File: src/rtl/score_keeper.sv
// Snake game score keeper: counts apples, ranks the high score on game over,
// and renders both values as blanked decimal on six active-low 7-seg displays.
module score_keeper (
  input  logic       clk,
  input  logic       rst,
  input  logic       apple_eaten,
  input  logic       collision,
  output logic [7:0] score,
  output logic [7:0] high_score,
  output logic [6:0] hex0,
  output logic [6:0] hex1,
  output logic [6:0] hex2,
  output logic [6:0] hex3,
  output logic [6:0] hex4,
  output logic [6:0] hex5
);

  localparam int unsigned VAL_W = 8;
  localparam int unsigned SEG_W = 7;
  localparam logic [VAL_W-1:0] SCORE_MAX = 8'hFF;
  localparam logic [SEG_W-1:0] SEG_BLANK = 7'b1111111;

  typedef enum logic {PLAYING, OVER} state_t;

  state_t state;

  // Game state, score and high score; collision takes priority over an apple.
  always_ff @(posedge clk or negedge rst) begin
    if (!rst) begin
      state      <= PLAYING;
      score      <= '0;
      high_score <= '0;
    end else begin
      case (state)
        PLAYING: begin
          if (collision) begin
            state <= OVER;
            if (score > high_score) high_score <= score;
          end else if (apple_eaten && score != SCORE_MAX) begin
            score <= score + 8'd1;
          end
        end
        OVER: begin
          if (!collision) begin
            state <= PLAYING;
            score <= '0;
          end
        end
        default: state <= PLAYING;
      endcase
    end
  end

  // Double-dabble: 8-bit binary to three BCD digits {hundreds, tens, units}.
  function automatic logic [11:0] to_bcd(input logic [VAL_W-1:0] bin);
    logic [19:0] sh;
    sh = {12'd0, bin};
    for (int i = 0; i < 8; i++) begin
      if (sh[11:8]  >= 4'd5) sh[11:8]  = sh[11:8]  + 4'd3;
      if (sh[15:12] >= 4'd5) sh[15:12] = sh[15:12] + 4'd3;
      if (sh[19:16] >= 4'd5) sh[19:16] = sh[19:16] + 4'd3;
      sh = sh << 1;
    end
    return sh[19:8];
  endfunction

  function automatic logic [SEG_W-1:0] to_seg(input logic [3:0] d);
    case (d)
      4'd0:    return 7'b1000000;
      4'd1:    return 7'b1111001;
      4'd2:    return 7'b0100100;
      4'd3:    return 7'b0110000;
      4'd4:    return 7'b0011001;
      4'd5:    return 7'b0010010;
      4'd6:    return 7'b0000010;
      4'd7:    return 7'b1111000;
      4'd8:    return 7'b0000000;
      4'd9:    return 7'b0010000;
      default: return SEG_BLANK;
    endcase
  endfunction

  logic [11:0] score_bcd;
  logic [11:0] high_bcd;

  assign score_bcd = to_bcd(score);
  assign high_bcd  = to_bcd(high_score);

  // Leading-zero blanking on hundreds and tens; units always shown.
  assign hex0 = to_seg(score_bcd[3:0]);
  assign hex1 = (score < 8'd10)  ? SEG_BLANK : to_seg(score_bcd[7:4]);
  assign hex2 = (score < 8'd100) ? SEG_BLANK : to_seg(score_bcd[11:8]);
  assign hex3 = to_seg(high_bcd[3:0]);
  assign hex4 = (high_score < 8'd10)  ? SEG_BLANK : to_seg(high_bcd[7:4]);
  assign hex5 = (high_score < 8'd100) ? SEG_BLANK : to_seg(high_bcd[11:8]);

endmodule

File: config.mk
export PLATFORM = asap7
export DESIGN_NAME = score_keeper
export DESIGN_NICKNAME = d
export VERILOG_FILES = /design/src/rtl/score_keeper.sv
export SDC_FILE = /design/constraint.sdc
export NUM_CORES = 1
export LEC_CHECK = 0
export ABC_AREA = 1
export BUFFER_PORTS_ARGS = -buffer_cell BUFx2_ASAP7_75t_R
export CAP_MARGIN = 5
export CORE_MARGIN = 1
export CORE_UTILIZATION = 50
export CORNER = WC
export DETAILED_ROUTE_END_ITERATION = 10
export MAX_ROUTING_LAYER = M5
export PLACE_DENSITY = 0.77
export SYNTH_ARGS = -nofsm -noshare
export SYNTH_HDL_FRONTEND = slang
export SYNTH_SLANG_ARGS = --single-unit
export TNS_END_PERCENT = 50
File: constraint.sdc
# times in ps, capacitances in fF
create_clock -name clk -period 1600 [get_ports clk]
set_input_delay 240 -clock clk [delete_from_list [all_inputs] [get_ports clk]]
set_output_delay 240 -clock clk [all_outputs]
set_load 1 [all_outputs]
==> Yosys cells after proc, flatten, opt, wreduce, memory -nomap -nowiden <==
Memories as Yosys holds them, arrays and structs flattened.
Cells that the tools add are included.
{ "word_totals": {"latchBits": 0, "mem_bits_ro": 672, "out_inout_bits": 58, "input_bits": 4, "elab_cells": 140, "register_bits": 17, "ramBits": 0, "n_memories": 6} }
{ "memory_table": {"columns": ["memory", "depth", "width", "rd", "rd_ports_with_merged_regs", "write_ports", "line", "source"], "rows": [
  ["(name not given)", 16, 7, 1, 0, 0, "68", "case (d)"],
  ["(name not given)", 16, 7, 1, 0, 0, "68", null],
  ["(name not given)", 16, 7, 1, 0, 0, "68", null],
  ["(name not given)", 16, 7, 1, 0, 0, "68", null],
  ["(name not given)", 16, 7, 1, 0, 0, "68", null],
  ["(name not given)", 16, 7, 1, 0, 0, "68", null]
]} }
{ "classes": {"n_lt_le_gt_ge": 41, "eq_ne": 4, "bitwise_logic": 1, "n_mux": 45, "div": 0, "shifts": 0, "mul": 0, "add_sub_neg": 37, "reduce_logical": 3} }
{ "op_table": {"columns": ["cell", "count"], "rows": [
  ["4-bit by 3-bit greater-or-equal comparator with 1-bit output, second input constant", 30],
  ["4-bit by 2-bit adder with 4-bit output, second input constant", 22],
  ["4-bit two-way mux", 22],
  ["3-bit two-way mux", 14],
  ["7-bit two-way mux", 4],
  ["3-bit by 2-bit adder with 3-bit output, second input constant", 8],
  ["8-bit two-way mux", 3],
  ["8-bit by 4-bit less-than comparator with 1-bit output, second input constant", 2],
  ["8-bit by 7-bit less-than comparator with 1-bit output, second input constant", 2],
  ["8-bit one-hot mux with 2 select lines", 1],
  ["1-bit by 2-bit adder with 3-bit output, both inputs constant", 4],
  ["1-bit by 3-bit greater-or-equal comparator with 1-bit output, both inputs constant", 4],
  ["8-bit by 1-bit adder with 8-bit output, second input constant", 1],
  ["8-bit greater-than comparator", 1],
  ["8-bit != test, second input constant", 1],
  ["1-bit by 2-bit adder with 3-bit output, second input constant", 2],
  ["1-bit by 3-bit greater-or-equal comparator with 1-bit output, second input constant", 2],
  ["2-bit != test, second input constant", 3],
  ["3-bit AND reduction", 2],
  ["1-bit logical AND", 1],
  ["1-bit two-way mux", 1],
  ["1-bit NOT", 1]
]} }

==> Logic depth before layout (Yosys ltp) <==
Gate-level depths: netlist of the first run.
An unclocked memory read counts as a cell.
{ "depth": {"depth_word": 16, "mapped_depth": 20, "depth_no_buf": 19} }

==> Worst setup path after synthesis of the first run <==
OpenSTA, ideal clock, no wires.
{ "synth_timing": {"path_type": "register -> output", "from": "register score[5]", "to": "output hex0[0]", "n_path_buf": 1, "slack_ps": 577.4, "path_stages_with_launch": 18, "arrival_time_ps": 782.6, "cell_sequence": "DFFASRHQNx1 > INVx4 > BUFx12f > OR3x2 > OAI21x1 > XOR2x2 > NOR2x2 > OAI21x1 > XOR2x2 > NAND2x2 > AOI21x1 > NAND2x2 > NAND3x2 > AOI21x1 > XOR2x2 > NOR2x1 > OAI21x1 > NOR2x1"} }
{ "synth_via": {"elab_chain_len": 11} }
{ "synth_rtl": {"columns": ["element", "line", "source"], "rows": [
  ["start: declaration", "8", "output logic [7:0] score,"],
  ["start signal: assignment", "40", "score <= score + 8'd1;"],
  ["4-bit by 2-bit adder with 4-bit output or 4-bit by 3-bit greater-or-equal comparator with 1-bit output (tied branches)", "59", "if (sh[11:8] >= 4'd5) sh[11:8] = sh[11:8] + 4'd3;"],
  ["4-bit two-way mux (*)", "59", null],
  ["4-bit by 2-bit adder with 4-bit output or 4-bit by 3-bit greater-or-equal comparator with 1-bit output (tied branches)", "59", null],
  ["4-bit two-way mux (*)", "59", null],
  ["4-bit by 2-bit adder with 4-bit output or 4-bit by 3-bit greater-or-equal comparator with 1-bit output (tied branches)", "59", null],
  ["4-bit two-way mux (*)", "59", null],
  ["4-bit by 3-bit greater-or-equal comparator with 1-bit output or 4-bit by 2-bit adder with 4-bit output (tied branches)", "59", null],
  ["4-bit two-way mux (*)", "59", null],
  ["4-bit by 2-bit adder with 4-bit output or 4-bit by 3-bit greater-or-equal comparator with 1-bit output (tied branches)", "59", null],
  ["4-bit two-way mux (*)", "59", null],
  ["memory read 16 x 7 bit (*)", null, null],
  ["end: declaration", "10", "output logic [6:0] hex0,"]
]} }
Every way passes the cells marked *; elsewhere a longest branch is shown, timed or not.

==> Worst setup path in the final report of the first run <==
{ "layout_timing": {"from": "register score[7]", "to": "output hex1[6]"} }
{ "layout_via": {"elab_chain_len": 16} }
{ "layout_rtl": {"columns": ["element", "line", "source"], "rows": [
  ["1-bit by 3-bit greater-or-equal comparator with 1-bit output or 1-bit by 2-bit adder with 3-bit output (tied branches)", "59", null],
  ["3-bit two-way mux", "59", null],
  ["4-bit by 2-bit adder with 4-bit output or 4-bit by 3-bit greater-or-equal comparator with 1-bit output (tied branches)", "59", null],
  ["4-bit two-way mux", "59", null],
  ["4-bit by 2-bit adder with 4-bit output, or another cell as far along", "59", null],
  ["4-bit two-way mux (on tied branches)", "59, 60", null],
  ["4-bit by 2-bit adder with 4-bit output, or another cell as far along", "59", null],
  ["4-bit two-way mux (on tied branches)", "59, 60", null],
  ["4-bit by 2-bit adder with 4-bit output, or another cell as far along", "60", "if (sh[15:12] >= 4'd5) sh[15:12] = sh[15:12] + 4'd3;"],
  ["4-bit two-way mux (on tied branches)", "60, 59", null],
  ["4-bit by 2-bit adder with 4-bit output, or another cell as far along", "60", null],
  ["4-bit two-way mux (on tied branches)", "60, 59", null],
  ["4-bit by 2-bit adder with 4-bit output, or another cell as far along", "60", null],
  ["4-bit two-way mux (on tied branches)", "60, 59", null],
  ["memory read 16 x 7 bit", null, null],
  ["7-bit two-way mux (*)", "91", "assign hex1 = (score < 8'd10) ? SEG_BLANK : to_seg(score_bcd[7:4]);"],
  ["end: declaration", "11", "output logic [6:0] hex1,"]
]} }
Marks and branches as above.

==> results of run 1 <==
## placed cells by master, fill, tap and decap left out, drive strengths merged, types with 2 or more instances in the layout
cell | netlist | layout
MAJ | 2 | 2
AND3 | 11 | 11
AOI21 | 20 | 20
OA21 | 20 | 20
DFFASRHQN | 17 | 17
NOR3 | 3 | 3
BUF | 26 | 63
NAND3 | 3 | 3
AND2 | 16 | 16
TIEHI | 1 | 19
AOI211 | 2 | 2
OA211 | 2 | 2
NAND2 | 37 | 37
XNOR2 | 2 | 2
OR3 | 8 | 8
XOR2 | 17 | 17
AO32 | 3 | 3
OAI21 | 36 | 36
AO21 | 29 | 29
INV | 51 | 51
NOR2 | 48 | 48
## power by group through the flow
stage | Sequential [mW] | Combinational (mW) | Clock, mW
global placement | 0.0112 | 0.0504 | 0
global route | 0.0111 | 0.0537 | 0.00536
CTS | 0.0110 | 0.0510 | 0.00512
floorplan | 0.00936 | 0.0424 | 0
detailed placement | 0.0112 | 0.0509 | 0
finish | 0.0109 | 0.0502 | 0.00501
## sequential cells by signal (all words and copies together) (netlist names)
signal and cells:
state 1, high_score 8, score 8
## cell families after synthesis
family          after synthesis  synth area share (%)
compound gates              116                  31.8
xor+xnor                     19                  7.66
fa+ha+maj                     2                 0.660
buf+inv                      77                  12.5
flops                        17                  16.2
other cells                   1                 0.110
simple gates                130                  31.1
## synth_stat cells, types with 2 or more instances
| master | number | area [um^2] |
|---|---|---|
| NOR2x1 | 46 | 4.02 |
| INVx1 | 44 | 1.92 |
| OAI21x1 | 36 | 4.20 |
| NAND2x1 | 34 | 2.97 |
| AO21x1 | 29 | 2.54 |
| BUFx2 | 21 | 1.53 |
| AOI21x1 | 20 | 2.33 |
| OA21x2 | 20 | 2.04 |
| DFFASRHQNx1 | 17 | 6.44 |
| XOR2x2 | 17 | 2.73 |
| AND2x2 | 16 | 1.40 |
| AND3x1 | 11 | 0.962 |
| OR3x1 | 7 | 0.612 |
| INVx2 | 4 | 0.233 |
| AO32x1 | 3 | 0.350 |
| NAND2x2 | 3 | 0.437 |
| NOR3x1 | 3 | 0.481 |
| AOI211x1 | 2 | 0.350 |
| BUFx12f | 2 | 0.525 |
| BUFx6f | 2 | 0.292 |
| MAJx2 | 2 | 0.262 |
| NAND3x1 | 2 | 0.321 |
| NOR2x2 | 2 | 0.292 |
| OA211x2 | 2 | 0.233 |
| XNOR2x2 | 2 | 0.321 |
## area by class of cell
class	instances	area share [%]
Clock buffer	4	0.655
Multi-Input combinational cell	267	63.7
Sequential cell	17	14.5
Tap cell	64	4.19
Timing Repair Buffer	59	9.66
Tie cell	19	1.87
Inverter	51	5.47
## stage by stage
step,std cells,hold WS [ps]
final,481,124
after global routing,481,127
after CTS,481,125
after detailed placement,477,126
after global placement,477,126
after floorplan,380,120
## routing by layer
| layer | GRT usage, % | wire length (um) | up-vias | part of all wire (%) |
|---|---|---|---|---|
| M1 | - | - | 1263 | - |
| M2 | 18.1 | 296 | 1601 | 42 |
| M3 | 14.6 | 339 | 152 | 48 |
| M4 | 1.40 | 49 | 37 | 7.0 |
| M5 | 1.31 | 17 | 0 | 2.4 |
| M6 | - | 0 | 0 | 0 |
| M7 | - | 0 | - | 0 |
## worst register-to-register path: cells and delay by family (launching register included)
kind,cells,stage delay (ps)
buffers and inverters,3,172
flip-flops,1,138
AO/OA/AOI/OAI,3,114
AND/OR/NAND/NOR,5,258
## path summary, 6_finish.rpt
check | from | to | slack, ps | cells past startpoint
min in group asynchronous | rst | score[7]$_DFFE_PN0P_ | 177 | 1
setup reg to reg | score[1]$_DFFE_PN0P_ | score[7]$_DFFE_PN0P_ | 893 | 11
hold reg to reg | score[4]$_DFFE_PN0P_ | high_score[4]$_DFFE_PN0P_ | 124 | 2
max in group asynchronous | rst | high_score[1]$_DFFE_PN0P_ | 1388 | 1
hold / removal | score[4]$_DFFE_PN0P_ | high_score[4]$_DFFE_PN0P_ | 124 | 2
setup / recovery | score[7]$_DFFE_PN0P_ | hex1[6] | 407 | 18
==> flow_summary_export.csv, run 1 <==
group,metric,value,unit
timing,slew_violations,0,
cts,clock_sinks,17,
setup_path,worst_ep_arrival_time,954,ps
power,peakVddDrop,791,uV
job,cap_violations,0,
grt,grt.total_usage,9.51,%
cts,post-cts-setup-buffer-count,0,
drt,viasPerCell,6.35,
timing,period_share,74.6,%
power,comb_power_share,75.9,%
timing,rsz0062_at_grt,"no",
synth,ys_ff_latch,17,
cts,clkSlewWorstSetupHoldPaths,46,ps
setup_path,critPathKind,"register to primary output",
finish,design_area,44.5,um^2
synth,synth-main-ff-cell,"DFFASRHQNx1",
cts,cts_resized,0,
setup_path,cp_slowest_cell,"DFFASRHQNx1",
power,seqPwrFrac,16.5,%
setup_path,cp_num_buf_inv,3,
synth,ys_seq_area_share,16.2,%
synth,yosysUniqueCellTypes,40,
timing,max_slew.worst_pin.slew,218,ps
timing,skew,5.82,ps
setup_path,cp_max_fo,9,
finish,fin_nets,422,
floorplanning,start_util,52.0,%
timing,setup_viol,0,
power,p_leak,607,nW
power,powerDensity,1490,mW/mm^2
grt,grt_pass1_vias,2828,
setup_path,cp_cell_sequence,"INVx6 > NAND2x1 > AOI21x1 > OAI21x1 > XOR2x2 > NOR2x2 > OAI21x1 > XOR2x2 > NAND2x2 > AOI21x1 > NAND2x2 > NAND3x2 > AOI21x1 > INVx1 > AND2x2 > AO21x1 > AND2x2 > BUFx2",
timing,setup_tns,0,ps
drt,drc_errors,0,
setup_path,cpPeakStageDelay,151,ps
power,swShare,49.8,%
finish,diodes,0,
placed_design,placed_area,44.2,um^2
grt,overflow,0,
drt,wire_per_inst,1.46,um
floorplanning,die_y,10.9,um
cts,h-tree-depth,1,
timing,fin_ws,407,ps
finish,final_util,58.2,%
run_status,status,"completed",
synth,avgSynthCellArea,0.110,um^2
finish,regArea,6.44,um^2
worst_hold_path,hold_path_class,"register to register",
timing,hold_viol,0,
synth,ys_async_sr_fraction,100,%
power,p_sw,0.0329,mW
finish,fillers,461,
timing,period_needed,1193,ps
drt,wirelength,702,um
synth,syn_inst,362,
cts,worstSkewPairLatency,66,ps
synth,netlist_area,39.8,um^2
placed_design,gp_congestion,0.563,
timing,maxSlewHeadroom,32.0,%
drt,first_pass_iters,2,
setup_path,critPathTopFamily,"compound AO/OA/AOI/OAI gates",
drt,vias,3053,
cts,numCtsBuffers,3,
finish,drive_gt1_share,33.3,%
setup_path,end_kind,"primary output",
power,p_int,0.0327,mW
placed_design,io_buffer_count,59,
floorplanning,core_area,76.5,um^2
synth,yosysWarnings,1,
grt,grt_first_pass_wirelength,1220,um
placed_design,place_ws,488,ps
floorplanning,rows,32,
cts,cts_tree,"done",
setup_path,crit_top_cell,"AOI21x1",
floorplanning,die_w,10.9,um
grt,grt_max_degree,18,
power,p_total,0.0662,mW
finish,multi_input_area,28.3,um^2
floorplanning,die_area,119,um^2
cts,root_buffer,"BUFx2",
setup_path,cp.required,1360,ps
floorplanning,io_pins,62,
cts,cts_max_path_buffers,2,
finish,syn_to_final_growth,11.9,%
drt,drt_iter0_drc,70,
drt,drtAntennaViolNets,0,
timing,max_freq,0.838,GHz
power,clock_power_share,7.6,%
placed_design,place_hpwl,600,um
cts,hold_buffers,0,
setup_path,critPathLaunchType,"register",
Power figures use the tool's default switching activity.
==> run 2: changes to the inputs <==
--- a/config.mk
+++ b/config.mk
@@ -13,7 +13,7 @@
 export CORNER = WC
 export DETAILED_ROUTE_END_ITERATION = 10
 export MAX_ROUTING_LAYER = M5
-export PLACE_DENSITY = 0.77
+export PLACE_DENSITY = 0.79
 export SYNTH_ARGS = -nofsm -noshare
 export SYNTH_HDL_FRONTEND = slang
 export SYNTH_SLANG_ARGS = --single-unit
==> constraint.sdc (replaced) <==
# times in ps, capacitances in fF
create_clock -name clk -period 1070 [get_ports clk]
set_input_delay 160.5 -clock clk [delete_from_list [all_inputs] [get_ports clk]]
set_output_delay 160.5 -clock clk [all_outputs]
set_load 1 [all_outputs]
==> run 2 against run 1 <==
  * Worst setup slack got worse by 360 ps
  * Largest cell class unchanged
  * Global-route usage rose by 0.22 points
  * Clock skew fell by 0.18 ps
==> flow_summary_export.csv, run 2 (synthesis results as in run 1) <==
group,metric,value,unit
finish,fin_nets,451,
grt,grt_max_degree,18,
placed_design,io_buffer_count,59,
cts,numCtsBuffers,3,
timing,rsz0062_at_grt,"no",
power,p_int,0.0503,mW
power,comb_power_share,76.5,%
grt,grt.total_usage,9.73,%
power,p_total,0.102,mW
finish,mostFrequentLayoutCells,"BUFx2 (86), NOR2x1 (46), INVx1 (43), OAI21x1 (36), NAND2x1 (32)",
timing,slew_violations,0,
cts,h-tree-depth,1,
timing,max_slew.worst_pin.slew,215,ps
job,cap_violations,0,
setup_path,cp_cell_sequence,"BUFx3 > OAI21x1 > AOI21x1 > OAI21x1 > XOR2x2 > NOR2x2 > OAI21x1 > XOR2x2 > NAND2x2 > AOI21x1 > NAND2x1 > AND2x2 > OAI21x1 > XOR2x2 > INVx1 > AO21x1 > AND2x2 > BUFx2",
drt,first_pass_iters,3,
drt,viasPerCell,6.28,
setup_path,cp_max_fo,4,
setup_path,cp_slowest_cell,"DFFASRHQNx1",
floorplanning,io_pins,62,
floorplanning,die_y,10.9,um
run_status,status,"completed",
worst_hold_path,hold_path_class,"input port to register",
setup_path,critPathLaunchType,"register",
setup_path,critPathKind,"register to primary output",
cts,root_buffer,"BUFx2",
cts,worstSkewPairLatency,66,ps
grt,grt_first_pass_wirelength,1260,um
timing,max_freq,0.975,GHz
power,p_leak,671,nW
timing,maxSlewHeadroom,32.7,%
drt,vias,3202,
floorplanning,die_area,119,um^2
setup_path,worst_ep_arrival_time,865,ps
cts,clkSlewWorstSetupHoldPaths,47,ps
finish,layout_commonest_cell,"BUFx2",
floorplanning,core_area,76.5,um^2
drt,wirelength,743,um
cts,cts_tree,"done",
power,swShare,49.9,%
power,peakVddDrop,1270,uV
floorplanning,start_util,52.0,%
power,clock_power_share,7.4,%
finish,drive_gt1_share,38.3,%
setup_path,cp.required,910,ps
finish,syn_to_final_growth,17.9,%
setup_path,end_kind,"primary output",
drt,drc_errors,0,
drt,wire_per_inst,1.46,um
power,p_sw,0.0509,mW
drt,drt_iter0_drc,42,
finish,diodes,0,
drt,wl_m3,392,um
timing,skew,5.64,ps
drt,wl_m2,279,um
timing,setup_tns,0,ps
timing,fin_ws,44.4,ps
finish,largestRegisters,"high_score x8, score x8, state x1",
timing,period_share,95.8,%
drt,drtAntennaViolNets,0,
drt,top_layer,"M5",
placed_design,gp_congestion,0.580,
grt,overflow,0,
placed_design,dp.cells,479,
timing,hold_viol,0,
cts,clock_sinks,17,
cts,cts_max_path_buffers,2,
floorplanning,die_w,10.9,um
power,seqPwrFrac,16.1,%
finish,final_cells,510,
placed_design,place_hpwl,608,um
setup_path,crit_top_cell,"OAI21x1",
power,powerDensity,2170,mW/mm^2
placed_design,place_ws,30.9,ps
grt,grt_pass1_vias,3017,
drt,dr_wl_m4,53,um
timing,setup_viol,0,
timing,period_needed,1026,ps
setup_path,cpPeakStageDelay,122,ps
floorplanning,rows,32,
-- run 2: layer usage --
metal  vias to the layer above  GRT usage [%]
M3                         144           16.3
M4                          32           1.50
M6                           0              -
M5                           0           1.31
M7                           -              -
M2                        1705           16.9
M1                        1321              -
-- run 2: critical path: cells and delay by family (launching register included) --
family / cells / cell delay (ps)
buf+inv: 3 / 102
flops: 1 / 122
xor+xnor: 3 / 191
compound gates: 7 / 225
simple gates: 5 / 156
-- run 2: per-stage QoR --
stage	hold WS, ps	cell area, um^2	util [%]
after CTS	94.3	45.6	59.6
final	94.0	46.9	61.3
after floorplan	120	40.6	-
after global routing	92.9	46.9	61.3
after global placement	129	44.4	58.0
after detailed placement	130	44.4	58.0
-- run 2: power by group through the flow --
stage	clock [mW]	sequential, mW	combinational [mW]
after detailed placement	0	0.0167	0.0763
after floorplan	0	0.0140	0.0632
after global placement	0	0.0167	0.0752
after CTS	0.00758	0.0163	0.0765
after global routing	0.00790	0.0166	0.0825
final	0.00758	0.0164	0.0779
-- run 2: final timing paths --
path / from / endpoint / slack (ps) / depth (start not counted)
setup reg to reg: score[1]$_DFFE_PN0P_ / score[7]$_DFFE_PN0P_ / 375 / 11
max in group asynchronous: rst / score[3]$_DFFE_PN0P_ / 937 / 1
hold reg to reg: high_score[7]$_DFFE_PN0P_ / high_score[7]$_DFFE_PN0P_ / 130 / 2
min in group asynchronous: rst / high_score[5]$_DFFE_PN0P_ / 99 / 1
hold / removal: collision / state$_DFF_PN0_ / 94 / 1
setup / recovery: score[5]$_DFFE_PN0P_ / hex1[6] / 44 / 18
-- run 2: cell type report --
| cell class | instances | area [um^2] |
|---|---|---|
| timing repair buffer | 88 | 6.56 |
| sequential | 17 | 6.44 |
| tap | 64 | 1.87 |
| clock buffer | 4 | 0.292 |
| multi-input combinational | 267 | 28.5 |
| tie | 19 | 0.831 |
| fill | 426 | 29.6 |
| inverter | 51 | 2.45 |
-- run 2: repair_timing --
item / in CTS / in global routing
hold endpoints to repair: 0 / 0
gates resized for setup: 1 / 2
pin swaps: 3 / 6
setup buffers: 11 / 16
cloned: 0 / 0
hold buffers: 0 / 0
endpoints found under the setup margin: 16 / 22
==> run 3: changes to the inputs <==
--- a/config.mk
+++ b/config.mk
@@ -14,6 +14,7 @@
 export DETAILED_ROUTE_END_ITERATION = 10
 export MAX_ROUTING_LAYER = M5
 export PLACE_DENSITY = 0.79
+export REMOVE_ABC_BUFFERS = 1
 export SYNTH_ARGS = -nofsm -noshare
 export SYNTH_HDL_FRONTEND = slang
 export SYNTH_SLANG_ARGS = --single-unit
==> run 3 against run 2 <==
  * Combinational power is 3.2% lower
  * Critical path type unchanged
  * Register-to-register slack worse by 9.8 ps
  * Flip-flop and latch count unchanged
  * Cell area decreased by 1.2%
  * Critical endpoint unchanged
  * Highest routed layer unchanged
  * Largest power group unchanged
  * Global-route usage fell by 0.25 points
==> flow_summary_export.csv, run 3 (synthesis results as in run 1) <==
group,metric,value,unit
finish,drive_gt1_share,36.8,%
grt,grt_pass1_vias,2907,
cts,numCtsBuffers,3,
power,peakVddDrop,1320,uV
drt,vias,3192,
power,comb_power_share,75.9,%
timing,hold_viol,0,
cts,root_buffer,"BUFx2",
timing,max_slew.worst_pin.slew,214,ps
power,p_sw,0.0495,mW
floorplanning,start_util,52.0,%
cts,cts_max_path_buffers,2,
finish,fin_nets,443,
setup_path,worst_ep_arrival_time,879,ps
power,seqPwrFrac,16.5,%
setup_path,rr_startpoint,"score[1]$_DFFE_PN0P_",
cts,cts_tree,"done",
floorplanning,die_y,10.9,um
worst_hold_path,min_to,"state$_DFF_PN0_",
worst_hold_path,worstHoldStart,"collision",
timing,period_needed,1039,ps
power,p_leak,657,nW
setup_path,cp.required,910,ps
power,p_int,0.0492,mW
drt,wirelength,723,um
power,powerDensity,2150,mW/mm^2
grt,grt_max_degree,18,
finish,final_util,60.5,%
floorplanning,rows,32,
placed_design,place_hpwl,604,um
timing,max_freq,0.962,GHz
finish,mostFrequentLayoutCells,"BUFx2 (77), NOR2x1 (46), INVx1 (44), OAI21x1 (36), NAND2x1 (33)",
timing,skew,6.78,ps
setup_path,r2r_slack,365,ps
finish,diodes,0,
job,cap_violations,0,
cts,clock_sinks,17,
cts,clkSlewWorstSetupHoldPaths,48,ps
setup_path,critPathLaunchType,"register",
grt,overflow,0,
placed_design,place_ws,40.0,ps
finish,syn_to_final_growth,16.4,%
cts,worstSkewPairLatency,67,ps
timing,maxSlewHeadroom,33.2,%
timing,setup_viol,0,
setup_path,cp_max_fo,11,
setup_path,end_kind,"primary output",
drt,wire_per_inst,1.44,um
drt,viasPerCell,6.36,
cts,h-tree-depth,1,
worst_hold_path,hold_depth,1,
grt,grt.total_usage,9.48,%
finish,largestRegisters,"high_score x8, score x8, state x1",
setup_path,critPathKind,"register to primary output",
timing,rsz0062_at_grt,"yes",
power,swShare,49.8,%
timing,holdWs,94.8,ps
timing,period_share,97.1,%
floorplanning,io_pins,62,
run_status,status,"completed",
drt,drtAntennaViolNets,0,
floorplanning,core_area,76.5,um^2
drt,drc_errors,0,
timing,fin_ws,30.6,ps
finish,layout_commonest_cell,"BUFx2",
drt,first_pass_iters,3,
timing,slew_violations,0,
floorplanning,die_w,10.9,um
setup_path,r2r_end,"score[7]$_DFFE_PN0P_",
setup_path,worstRegToRegCells,11,
placed_design,gp_congestion,0.562,
grt,grt_first_pass_wirelength,1220,um
power,clock_power_share,7.7,%
floorplanning,die_area,119,um^2
drt,drt_iter0_drc,40,
worst_hold_path,hold_path_class,"input port to register",
placed_design,io_buffer_count,59,
[run 3: stage by stage]
| stage | std cells | setup TNS, ps | cell area, um^2 | power, mW |
|---|---|---|---|---|
| after global routing | 502 | -1.58 | 46.3 | 0.105 |
| after global placement | 481 | 0 | 44.5 | 0.0919 |
| after detailed placement | 481 | 0 | 44.5 | 0.0930 |
| after CTS | 493 | 0 | 45.5 | 0.100 |
| after floorplan | 354 | 0 | 38.1 | 0.0752 |
| final | 502 | 0 | 46.3 | 0.0994 |
[run 3: power groups by stage]
stage / clock network (mW) / registers, mW / logic, mW
after floorplan: 0 / 0.0161 / 0.0591
after global placement: 0 / 0.0166 / 0.0753
after detailed placement: 0 / 0.0167 / 0.0762
after CTS: 0.00760 / 0.0164 / 0.0764
after global routing: 0.00797 / 0.0166 / 0.0801
final: 0.00760 / 0.0164 / 0.0754
[run 3: per-layer routing]
metal	GRT usage [%]	part of all wire (%)	wire length, um
M5	0.966	2.1	15
M6	-	0	0
M3	15.8	52	375
M4	1.46	7.3	53
M7	-	0	0
M2	16.8	38	278
[run 3: timing repair]
| item | 4_1_cts | 5_1_grt |
|---|---|---|
| setup endpoints to repair | 13 | 19 |
| resized for setup | 1 | 0 |
| setup buffers | 8 | 9 |
| hold buffers | 0 | 0 |
| pin swaps | 2 | 3 |
[run 3: area by class of cell]
type | instances | area [um^2]
fill | 432 | 30.2
multi-input combinational | 267 | 28.4
sequential | 17 | 6.44
timing repair buffer | 80 | 6.05
inverter | 51 | 2.43
tap | 64 | 1.87
tie | 19 | 0.831
clock buffer | 4 | 0.292
[run 3: critical path, cell delays in order, from the launching register on]
cell and delay, ps:
DFFASRHQNx1 124, INVx4 34, NAND2x1 27, AOI21x1 26
OAI21x1 38, XOR2x2 72, NOR2x2 23, OAI21x1 35
XOR2x2 57, NAND2x2 27, AOI21x1 46, NAND2x1 32
AND2x2 45, OAI21x1 29, XOR2x2 66, INVx1 30
AO21x1 37, AND2x2 29, BUFx2 29
[run 3: worst max path at each step]
stage	start	slack [ps]	end
2_1_floorplan	score[7]$_DFFE_PN0P_	116	hex0[0]
3_3_place_gp	score[7]$_DFFE_PN0P_	62	hex0[0]
3_5_place_dp	score[7]$_DFFE_PN0P_	40	hex0[0]
4_1_cts	high_score[5]$_DFFE_PN0P_	11	hex3[3]
5_1_grt	score[5]$_DFFE_PN0P_	-2	hex1[6]
6_report	score[5]$_DFFE_PN0P_	31	hex1[6]
